**config.mk**
```make
export PLATFORM = asap7
export DESIGN_NAME = amcal3_8bit_mult_core
export DESIGN_NICKNAME = d
export VERILOG_FILES = /design/src/rtl/amcal3_8bit_mult_core.sv
export SDC_FILE = /design/constraint.sdc
export NUM_CORES = 1
export LEC_CHECK = 0
export ABC_AREA = 1
export BUFFER_PORTS_ARGS = -buffer_cell BUFx2_ASAP7_75t_R
export CAP_MARGIN = 20
export CORE_MARGIN = 0.5
export CORE_UTILIZATION = 40
export CORNER = TC
export DETAILED_ROUTE_END_ITERATION = 6
export GPL_ROUTABILITY_DRIVEN = 1
export PLACE_DENSITY_LB_ADDON = 0.15
export SETUP_SLACK_MARGIN = 10.0
export SLEW_MARGIN = 20
export SYNTH_ARGS = -nofsm -noshare
export SYNTH_HDL_FRONTEND = slang
export SYNTH_SLANG_ARGS = --single-unit
```
**constraint.sdc**
```tcl
# times in ps, capacitances in fF
create_clock -name clk -period 260 [get_ports clk]
set_clock_uncertainty 5 [all_clocks]
set_input_delay 26 -clock clk [delete_from_list [all_inputs] [get_ports clk]]
set_output_delay 26 -clock clk [all_outputs]
set_load 0.5 [all_outputs]
```
**src/rtl/amcal3_8bit_mult_core.sv**
```systemverilog
// AMCAL3 approximate multiplier back end: multiplies the LOD mantissas, sums the
// leading-one positions, and realigns the product in a 2-stage valid/ready pipe.
module amcal3_8bit_mult_core #(
    parameter int MANT_W  = 3,
    parameter int SHIFT_W = 3,
    parameter int OUT_W   = 16,
    parameter int CNT_W   = 16
) (
    input  logic               clk,
    input  logic               rst,
    input  logic               in_valid,
    output logic               in_ready,
    input  logic [MANT_W-1:0]  a,
    input  logic [MANT_W-1:0]  b,
    input  logic [SHIFT_W-1:0] ashift,
    input  logic [SHIFT_W-1:0] bshift,
    output logic               out_valid,
    input  logic               out_ready,
    output logic [OUT_W-1:0]   prod,
    output logic               prod_zero,
    output logic [CNT_W-1:0]   prod_cnt
);

    localparam int MW      = 2 * MANT_W;
    localparam int SW      = SHIFT_W + 1;
    localparam int PW      = MW + 2 * ((1 << SHIFT_W) - 1);
    // Each operand is (m << shift) >> 2, so the product carries a >> 4.
    localparam int FRAC_SH = 4;

    logic          v1;
    logic          v2;
    logic [MW-1:0] m1;
    logic [SW-1:0] s1;
    logic          z1;
    logic          accept;
    logic          adv2;
    logic          out_hs;
    logic [PW-1:0] wide;

    // Handshakes: a transfer happens on a rising edge where valid & ready are
    // both high; producers hold data while valid & !ready. in_ready depends
    // combinationally on out_ready so a full pipe can still take a new input
    // in the cycle its head drains.
    assign in_ready  = !v1 || !v2 || out_ready;
    assign accept    = in_valid && in_ready;
    assign adv2      = v1 && (!v2 || out_ready);
    assign out_hs    = v2 && out_ready;
    assign out_valid = v2;

    always_comb begin
        wide = PW'(m1) << s1;
    end

    always_ff @(posedge clk or posedge rst) begin
        if (rst) begin
            v1 <= 1'b0;
            m1 <= '0;
            s1 <= '0;
            z1 <= 1'b0;
        end else begin
            if (accept) begin
                v1 <= 1'b1;
                m1 <= MW'(a) * MW'(b);
                s1 <= SW'(ashift) + SW'(bshift);
                z1 <= (a == '0) || (b == '0);
            end else if (adv2) begin
                v1 <= 1'b0;
            end
        end
    end

    always_ff @(posedge clk or posedge rst) begin
        if (rst) begin
            v2        <= 1'b0;
            prod      <= '0;
            prod_zero <= 1'b0;
        end else begin
            if (adv2) begin
                v2        <= 1'b1;
                prod      <= z1 ? '0 : OUT_W'(wide >> FRAC_SH);
                prod_zero <= z1;
            end else if (out_hs) begin
                v2 <= 1'b0;
            end
        end
    end

    always_ff @(posedge clk or posedge rst) begin
        if (rst) begin
            prod_cnt <= '0;
        end else if (out_hs) begin
            prod_cnt <= prod_cnt + CNT_W'(1);
        end
    end

endmodule

```
==> results.json, run 1 <==
{
  "antennaDiodeCount": 0,
  "clockRootBuffer": "BUFx2",
  "timing.rr.start": "out_valid",
  "rows": 37,
  "hpwl_um": 535,
  "grt_overflow_total": 0,
  "maxSlewViolCount": 0,
  "ys_async_sr_fraction_pct": 100.0,
  "rr_worst_depth": 8,
  "start_util_pct": 40.75,
  "ir_worst_vdd_v": 0.005303,
  "first_iter_violations": 55,
  "fmax_mhz": 4097,
  "clock_latency_ps": 56,
  "drive_above_1_share_pct": 36.32,
  "synth_warnings": 1,
  "slew_headroom_pct": 56.29,
  "required_ps": 295,
  "synth.distinct_cells": 34,
  "clk_pin_slew_ps": 40,
  "numCtsBuffers": 5,
  "hold_path.class": "input pin to asynchronous set/reset pin",
  "dr_wl_m3_um": 352,
  "htree_levels": 2,
  "viasPerCell": 5.628,
  "die_w_um": 11.08,
  "cp-start-kind": "flip-flop",
  "synth_top_area_share_pct": 42.88,
  "drc_errors": 0,
  "grt_pass1_wl_um": 1144,
  "layout_setup_ws_ps": 15.92,
  "place_area_um2": 49.00,
  "r2r_slack_ps": 16,
  "rsz0062_at_grt": "yes",
  "fin_crit_sh_pct": 93.88,
  "critPathArrivalTime_ps": 279,
  "path_class": "flip-flop to flip-flop",
  "cts_buffer_depth": 2,
  "synth_top_flop_cell": "DFFASRHQNx1",
  "avgRoutedWirePerCell_um": 1.396,
  "period_needed_ps": 244.1,
  "yosys.area.top_type": "DFFASRHQNx1",
  "dieArea_um2": 122.8,
  "firstDrtPassIters": 3,
  "nets": 431,
  "avgSynthCellArea_um2": 0.1417,
  "die_y_um": 11.08,
  "instances_no_fill": 487,
  "ys_seq_area_share_pct": 42.88,
  "cts_num_sinks": 46,
  "post-route-util_pct": 51.32,
  "dpl.cell_count": 462,
  "place_ws_ps": 8.195,
  "grt_max_degree": 47,
  "grt_pass1_vias": 2611,
  "setup_violations": 0,
  "antenna_left": 0,
  "final_area_um2": 51.22,
  "wl_m4_um": 38,
  "core_area_um2": 99.80,
  "power.density_mw_per_mm2": 13650,
  "path_max_fanout": 4,
  "critPathCaptureType": "flip-flop",
  "hold_viol": 0,
  "syn_area_um2": 40.66,
  "worst_pin_slew_ps": 139.9,
  "cap_violations": 0,
  "status": "completed",
  "yosysMostFrequentCell": "DFFASRHQNx1",
  "ys_ff_latch": 46,
  "r2r_end": "prod_cnt[8]",
  "num_vias": 2741,
  "setup_tns_ps": 0,
  "p_leak_uw": 0.03554,
  "io_buffers": 50,
  "wl_um": 680,
  "synth_area_leaders": "DFFASRHQNx1, NAND2x1, XOR2x2",
  "m2_length_um": 268,
  "synth_common_cells": "DFFASRHQNx1, INVx1, NAND2x1",
  "io_pins": 51,
  "gp_congestion": 0.5338,
  "cts_tree": "done",
  "syn_inst": 287,
  "syn_to_final_growth_pct": 25.96,
  "grtUsageTotal_pct": 7.150
}
[layout by cell type, fill, tap and decap left out, drive strengths merged]
cell type  netlist  routed
XNOR2            1       1
AO21            18      18
DFFASRHQN       46      46
OR4              1       1
NAND3            4       4
NAND2           34      34
AND2            14      14
NOR3             2       2
MAJ              1       1
AOI21            8       8
AND3            10      10
AOI22            3       3
OAI21           11      11
AO32             2       2
OR3              7       7
BUF              7      88
AO22             1       1
NOR2            26      26
OA21             4       4
OAI22           10      10
XOR2            15      15
TIEHI            1      46
INV             57      57
FA               3       3
AOI211           1       1
[through the flow]
stage | hold slack, ps | total power (µW)
final | 1.728 | 699.1
after global routing | 4.058 | 726.6
after CTS | 0.6965 | 685.7
after detailed placement | 48.48 | 569.4
after global placement | 48.30 | 566.9
after floorplan | 26.43 | 490.3
[report_power, final]
group	switching [µW]	internal (µW)	leakage, µW	total, µW
Sequential	32.6	224	0.00756	256
Combinational	171	153	0.0270	324
Clock	66.3	52.3	0.000955	119
[cell type report]
type,instances,area [µm²]
fillers,579,48.58
multi-input cells,176,19.87
flip-flops and latches,46,17.44
repair buffers,80,6.167
inverters,57,2.756
well taps,74,2.158
tie cells,46,2.012
clock buffers,8,0.8165
[timing repair]
action                                  CTS  global route
hold endpoints to repair                  6             1
setup buffers                             0             8
gates resized for setup                   1             1
hold buffers                              8             1
cloned                                    0             0
pin swaps                                 2             6
endpoints found under the setup margin    2             7
[state kept, by name (all words and copies together) (netlist names)]
signal,cells
prod_zero,1
m1,6
s1,4
v1,1
prod_cnt,16
prod,16
z1,1
out_valid,1
[cell families (layout without fill, tap and decap cells)]
| family | after synthesis | count (layout) | share of synthesized area (%) |
|---|---|---|---|
| compound gates | 58 | 58 | 16.39 |
| xor+xnor | 16 | 16 | 6.382 |
| fa+ha+maj | 4 | 4 | 1.829 |
| buf+inv | 64 | 145 | 8.175 |
| flops | 46 | 46 | 42.88 |
| other cells | 1 | 46 | 0.1076 |
| simple gates | 98 | 98 | 24.24 |
[metal layers]
| layer | up-vias | share of wire (%) | GRT usage [%] |
|---|---|---|---|
| M1 | 1093 | - | - |
| M2 | 1506 | 39 | 16.03 |
| M3 | 115 | 52 | 14.97 |
| M4 | 27 | 5.6 | 1.809 |
| M5 | 0 | 2.9 | 2.043 |
| M6 | 0 | 0 | 0 |
| M7 | - | 0 | 0 |
[worst max path at each step]
stage | start | to | slack [ps] | depth (start not counted)
finish | out_valid | prod_cnt[8] | 16 | 8
detailed placement | prod_cnt[0] | prod_cnt[13] | 8 | 7
floorplan | prod_cnt[6] | prod_cnt[13] | 14 | 7
CTS | out_valid | prod_cnt[13] | 10 | 7
global placement | b[2] | m1[4] | 14 | 8
global route | prod_cnt[0] | prod_cnt[13] | 7 | 7
[critical path: stages (launching register included)]
cell,delay [ps]
DFFASRHQNx1,79
INVx3,15
AND3x2,24
NAND2x2,20
NOR2x2,17
NAND2x2,17
NOR2x2,16
AND2x2,25
NOR2x2,10
Note: power is estimated with default switching activity, not from simulation.
==> run 2: changes to the inputs <==
--- a/config.mk
+++ b/config.mk
@@ -5,7 +5,6 @@
 export SDC_FILE = /design/constraint.sdc
 export NUM_CORES = 1
 export LEC_CHECK = 0
-export ABC_AREA = 1
 export BUFFER_PORTS_ARGS = -buffer_cell BUFx2_ASAP7_75t_R
 export CAP_MARGIN = 20
 export CORE_MARGIN = 0.5
==> results.json, run 2 <==
{
  "status": "completed",
  "final_cell_mix": "BUFx2, INVx1, DFFASRHQNx1, TIEHIx1, BUFx3",
  "path_max_fanout": 5,
  "clkPwrFrac_pct": 14.4,
  "p_int_uw": 441.9,
  "setup_tns_ps": 0,
  "synth_top_area_share_pct": 43.07,
  "grt_pass1_wl_um": 1308,
  "fmax_mhz": 3881,
  "slowest_delay_ps": 68,
  "m2_length_um": 296,
  "yosysMostFrequentCell": "INVx1",
  "critPathArrivalTime_ps": 292,
  "avgRoutedWirePerCell_um": 1.598,
  "p_seq_share_pct": 38.4,
  "place_ws_ps": -1.905,
  "final_common_cell": "BUFx2",
  "syn_inst": 287,
  "numCtsBuffers": 5,
  "slew_headroom_pct": 33.80,
  "hold_path.class": "input pin to asynchronous set/reset pin",
  "share_comb_of_total_power_pct": 47.2,
  "avgSynthCellArea_um2": 0.1411,
  "critPathTopFamily": "simple AND/OR/NAND/NOR gates",
  "path_class": "flip-flop to flip-flop",
  "worst_pin_slew_ps": 211.8,
  "cts_tree": "done",
  "die_w_um": 11.06,
  "path_cells": "OR4x1, OR4x2, OR5x1, XNOR2x1",
  "die_y_um": 11.06,
  "ys_seq_area_share_pct": 43.07,
  "grtUsageTotal_pct": 8.108,
  "nets": 427,
  "ys_ff_latch": 46,
  "firstDrtPassIters": 3,
  "rows": 37,
  "layout_setup_ws_ps": 2.309,
  "cp_num_buf_inv": 0,
  "dieArea_um2": 122.3,
  "synth_top_flop_cell": "DFFASRHQNx1",
  "cap_violations": 0,
  "maxSlewViolCount": 0,
  "grt_overflow_total": 0,
  "io_buffers": 50,
  "clock_latency_ps": 57,
  "top_regs": "prod x16, prod_cnt x16, m1 x6",
  "hold_ws_ps": 4.129,
  "drive_above_1_share_pct": 40.69,
  "io_pins": 51,
  "wl_um": 770,
  "wl_m4_um": 41,
  "required_ps": 295,
  "setup_violations": 0,
  "synth.distinct_cells": 37,
  "clk_pin_slew_ps": 41,
  "cts_num_sinks": 46,
  "antennaDiodeCount": 0,
  "htree_levels": 2,
  "synth_common_cells": "INVx1, DFFASRHQNx1, AO21x1",
  "slowest_stage": "DFFASRHQNx1",
  "clockRootBuffer": "BUFx2",
  "synth_warnings": 1,
  "yosys.area.top_type": "DFFASRHQNx1",
  "viasPerCell": 6.019,
  "critPathCaptureType": "flip-flop",
  "sw_frac_of_total_pct": 35.92,
  "ys_async_sr_fraction_pct": 100.0,
  "gp_congestion": 0.5616,
  "grt_max_degree": 47,
  "cp-start-kind": "flip-flop",
  "rsz0062_at_grt": "yes",
  "switchingPower_uw": 247.7,
  "num_vias": 2901,
  "hpwl_um": 597.2,
  "core_area_um2": 99.80,
  "syn_to_final_growth_pct": 25.64,
  "period_needed_ps": 257.7,
  "first_iter_violations": 96,
  "ir_worst_vdd_v": 0.004598,
  "cts_buffer_depth": 2,
  "antenna_left": 0,
  "power.density_mw_per_mm2": 13560,
  "grt_pass1_vias": 2832,
  "hold_viol": 0,
  "p_leak_uw": 0.03377,
  "synth_area_leaders": "DFFASRHQNx1, INVx1, OA211x2",
  "dr_wl_m3_um": 415,
  "fin_crit_sh_pct": 99.11,
  "drc_errors": 0,
  "syn_area_um2": 40.49,
  "start_util_pct": 40.57
}
run 2: cell count changes in the layout (fill, tap and decap cells not counted), moves of 10 or more:
| cell | before | now |
|---|---|---|
| OA21x2 | 4 | 14 |
| NOR2x1 | 20 | 4 |
| NAND2x1 | 28 | 14 |
| OA211x2 | 0 | 13 |
| XOR2x2 | 13 | 3 |
run 2: cells by family after synthesis:
kind of cell | Yosys count | synth area share [%]
AO/OA/AOI/OAI | 77 | 22.90
AND/OR/NAND/NOR | 75 | 16.92
buffers and inverters | 67 | 8.318
flip-flops | 46 | 43.07
XOR/XNOR | 16 | 6.518
adder cells (fa/ha/maj) | 5 | 2.161
other | 1 | 0.1080
run 2: final timing paths:
check / startpoint / to / slack [ps] / cells past startpoint
min in group clk: a[2] / m1[5] / 5 / 3
min: rst / prod_cnt[15] / 4 / 2
max in group asynchronous: rst / prod[12] / 197 / 2
max reg2reg: prod_cnt[5] / prod_cnt[13] / 2 / 4
min reg2reg: prod_zero / prod_zero / 52 / 1
max: prod_cnt[5] / prod_cnt[13] / 2 / 4
run 2: repair_timing:
| item | 4_1_cts | 5_1_grt |
|---|---|---|
| hold buffers | 2 | 0 |
| endpoints found under the setup margin | 11 | 20 |
| hold endpoints to repair | 2 | 0 |
| setup buffers | 5 | 3 |
| pin swaps | 6 | 8 |
| resized for setup | 2 | 5 |
| gates cloned | 1 | 0 |
run 2: layer usage:
layer | track usage, % | vias to the layer above | share of wire (%)
M1 | - | 1162 | -
M4 | 1.910 | 27 | 5.3
M5 | 1.975 | 0 | 2.2
M2 | 17.82 | 1603 | 38
M6 | 0 | 0 | 0
M3 | 17.64 | 109 | 54
M7 | 0 | - | 0
run 2: cell type report:
cell class | instances | area (µm²)
inverters | 55 | 2.449
clock buffers | 6 | 0.5395
fillers | 562 | 48.93
well taps | 74 | 2.158
multi-input cells | 174 | 19.95
clock inverters | 1 | 0.07290
tie cells | 46 | 2.012
repair buffers | 80 | 6.255
flip-flops and latches | 46 | 17.44
run 2: through the flow:
stage          instances  utilization [%]  instance area [µm²]  power, µW
3_5_place_dp         464            49.17                49.08      587.2
6_report             482            50.97                50.87      689.7
2_1_floorplan        332                -                42.46      487.2
5_1_grt              482            50.97                50.87      718.8
3_3_place_gp         464            49.17                49.08      584.9
4_1_cts              479            50.50                50.40      689.5
run 2: power groups by stage:
stage	logic, µW	registers [µW]	clock network (µW)
final	326	265	99.4
after global routing	344	268	107
after CTS	321	267	102
after detailed placement	314	273	0
after global placement	313	272	0
after floorplan	212	275	0
==> run 3: changes to the inputs <==
--- a/config.mk
+++ b/config.mk
@@ -13,6 +13,7 @@
 export DETAILED_ROUTE_END_ITERATION = 6
 export GPL_ROUTABILITY_DRIVEN = 1
 export PLACE_DENSITY_LB_ADDON = 0.15
+export RECOVER_POWER = 100
 export SETUP_SLACK_MARGIN = 10.0
 export SLEW_MARGIN = 20
 export SYNTH_ARGS = -nofsm -noshare
==> constraint.sdc (replaced) <==
# times in ps, capacitances in fF
create_clock -name clk -period 310 [get_ports clk]
set_clock_uncertainty 5 [all_clocks]
set_input_delay 31 -clock clk [delete_from_list [all_inputs] [get_ports clk]]
set_output_delay 31 -clock clk [all_outputs]
set_load 0.5 [all_outputs]
==> results.json, run 3 (synthesis results as in run 2) <==
{
  "path_cells": "OR4x1, OR4x1, OR5x1, XNOR2x1",
  "path_max_fanout": 10,
  "slew_headroom_pct": -22.96,
  "path_class": "flip-flop to flip-flop",
  "num_vias": 2906,
  "postCtsSetupRepairBufs": 0,
  "fmax_mhz": 3676,
  "cts_num_sinks": 46,
  "violations": "slew limit",
  "p_leak_uw": 0.03073,
  "clock_latency_ps": 57,
  "io_buffers": 50,
  "slowest_delay_ps": 72,
  "power_uw": 555.0,
  "start_util_pct": 40.57,
  "viasPerCell": 6.304,
  "critPathTopFamily": "simple AND/OR/NAND/NOR gates",
  "dieArea_um2": 122.3,
  "fin_crit_sh_pct": 87.76,
  "grt_pass1_vias": 2695,
  "drive_above_1_share_pct": 36.43,
  "die_w_um": 11.06,
  "hold_path.class": "input pin to flip-flop",
  "top_regs": "prod x16, prod_cnt x16, m1 x6",
  "drc_errors": 0,
  "cts_tree": "done",
  "die_y_um": 11.06,
  "antennaDiodeCount": 0,
  "final_cell_mix": "BUFx2, INVx1, DFFASRHQNx1, TIEHIx1, AO21x1",
  "cap_violations": 0,
  "grt_pass1_wl_um": 1249,
  "clockRootBuffer": "BUFx2",
  "cp_num_buf_inv": 0,
  "power.density_mw_per_mm2": 11400,
  "wl_m4_um": 47,
  "cp_common_cell": "OR4x1",
  "firstDrtPassIters": 3,
  "period_needed_ps": 272.0,
  "status": "complete, but fails checks",
  "clk_pin_slew_ps": 43,
  "rsz0062_at_grt": "no",
  "setup_tns_ps": 0,
  "wl_um": 741,
  "cts_buffer_depth": 2,
  "final_common_cell": "BUFx2",
  "rows": 37,
  "place_ws_ps": 38.45,
  "grtUsageTotal_pct": 7.714,
  "cp-start-kind": "flip-flop",
  "io_pins": 51,
  "critPathCaptureType": "flip-flop",
  "syn_to_final_growth_pct": 20.27,
  "hpwl_um": 570.2,
  "ir_worst_vdd_v": 0.003918,
  "grt_overflow_total": 0,
  "gp_congestion": 0.5366,
  "dr_wl_m3_um": 380,
  "antenna_left": 0,
  "first_iter_violations": 67,
  "hold_viol": 0,
  "setup_violations": 0,
  "critPathArrivalTime_ps": 309,
  "avgRoutedWirePerCell_um": 1.607,
  "maxSlewViolCount": 47,
  "grt_max_degree": 47,
  "required_ps": 347,
  "layout_setup_ws_ps": 37.95,
  "htree_levels": 2,
  "worst_pin_slew_ps": 393.5,
  "nets": 405,
  "numCtsBuffers": 5,
  "core_area_um2": 99.80,
  "slowest_stage": "DFFASRHQNx1",
  "m2_length_um": 291
}
## run 3: cell types whose count changed in the layout (fill, tap and decap cells not counted), sizes merged
cell	before	now
OR4	12	11
INV	56	57
BUF	86	65
## run 3: worst paths after layout
| kind | start | endpoint | slack [ps] | cells after the start |
|---|---|---|---|---|
| min in group asynchronous | rst | prod_cnt[15] | 67 | 2 |
| min reg2reg | prod[10] | prod[10] | 52 | 1 |
| max reg2reg | prod_cnt[2] | prod_cnt[13] | 38 | 4 |
| max in group asynchronous | rst | prod[11] | 174 | 2 |
| max | prod_cnt[2] | prod_cnt[13] | 38 | 4 |
| min | b[2] | m1[5] | 6 | 3 |
## run 3: area by class of cell
cell class                      instances  area [µm²]
Tap cell                               74       2.158
Timing Repair Buffer                   59       4.345
Multi-Input combinational cell        173       19.64
Tie cell                               46       2.012
Inverter                               55       2.420
Sequential cell                        46       17.44
Clock inverter                          2      0.1458
Fill cell                             549       51.10
Clock buffer                            6      0.5395
## run 3: per-layer routing
layer	global-route usage [%]	share of wire [%]	vias to the layer above
M1	-	-	1118
M2	17.74	39	1617
M3	15.62	51	140
M4	1.976	6.3	31
M5	2.451	2.8	0
M6	0	0	0
M7	0	0	-
## run 3: per-stage QoR
step | cell area, µm² | cells | hold WS, ps | utilization, %
floorplan | 42.46 | 332 | 45.16 | -
global placement | 48.03 | 452 | 54.00 | 48.12
detailed placement | 48.03 | 452 | 54.74 | 48.12
CTS | 48.78 | 461 | 4.205 | 48.88
global route | 48.70 | 461 | 3.223 | 48.79
finish | 48.70 | 461 | 5.540 | 48.79
## run 3: worst register-to-register path, stage delays in order (launching register included)
cell         delay [ps]
DFFASRHQNx1          72
OR4x1                39
OR4x1                67
OR5x1                62
XNOR2x1              14
## run 3: timing repair
action                    in CTS  in global routing
resized for setup              0                  0
hold endpoints to repair       1                  0
hold buffers                   1                  0
## run 3: power by group
part / internal (µW) / switching (µW) / total, µW / leakage [µW]
logic: 125 / 115 / 240 / 0.0222
registers: 196 / 30.7 / 227 / 0.00782
clock network: 30.0 / 57.5 / 87.5 / 0.000733
total: 351 / 204 / 555 / 0.0307
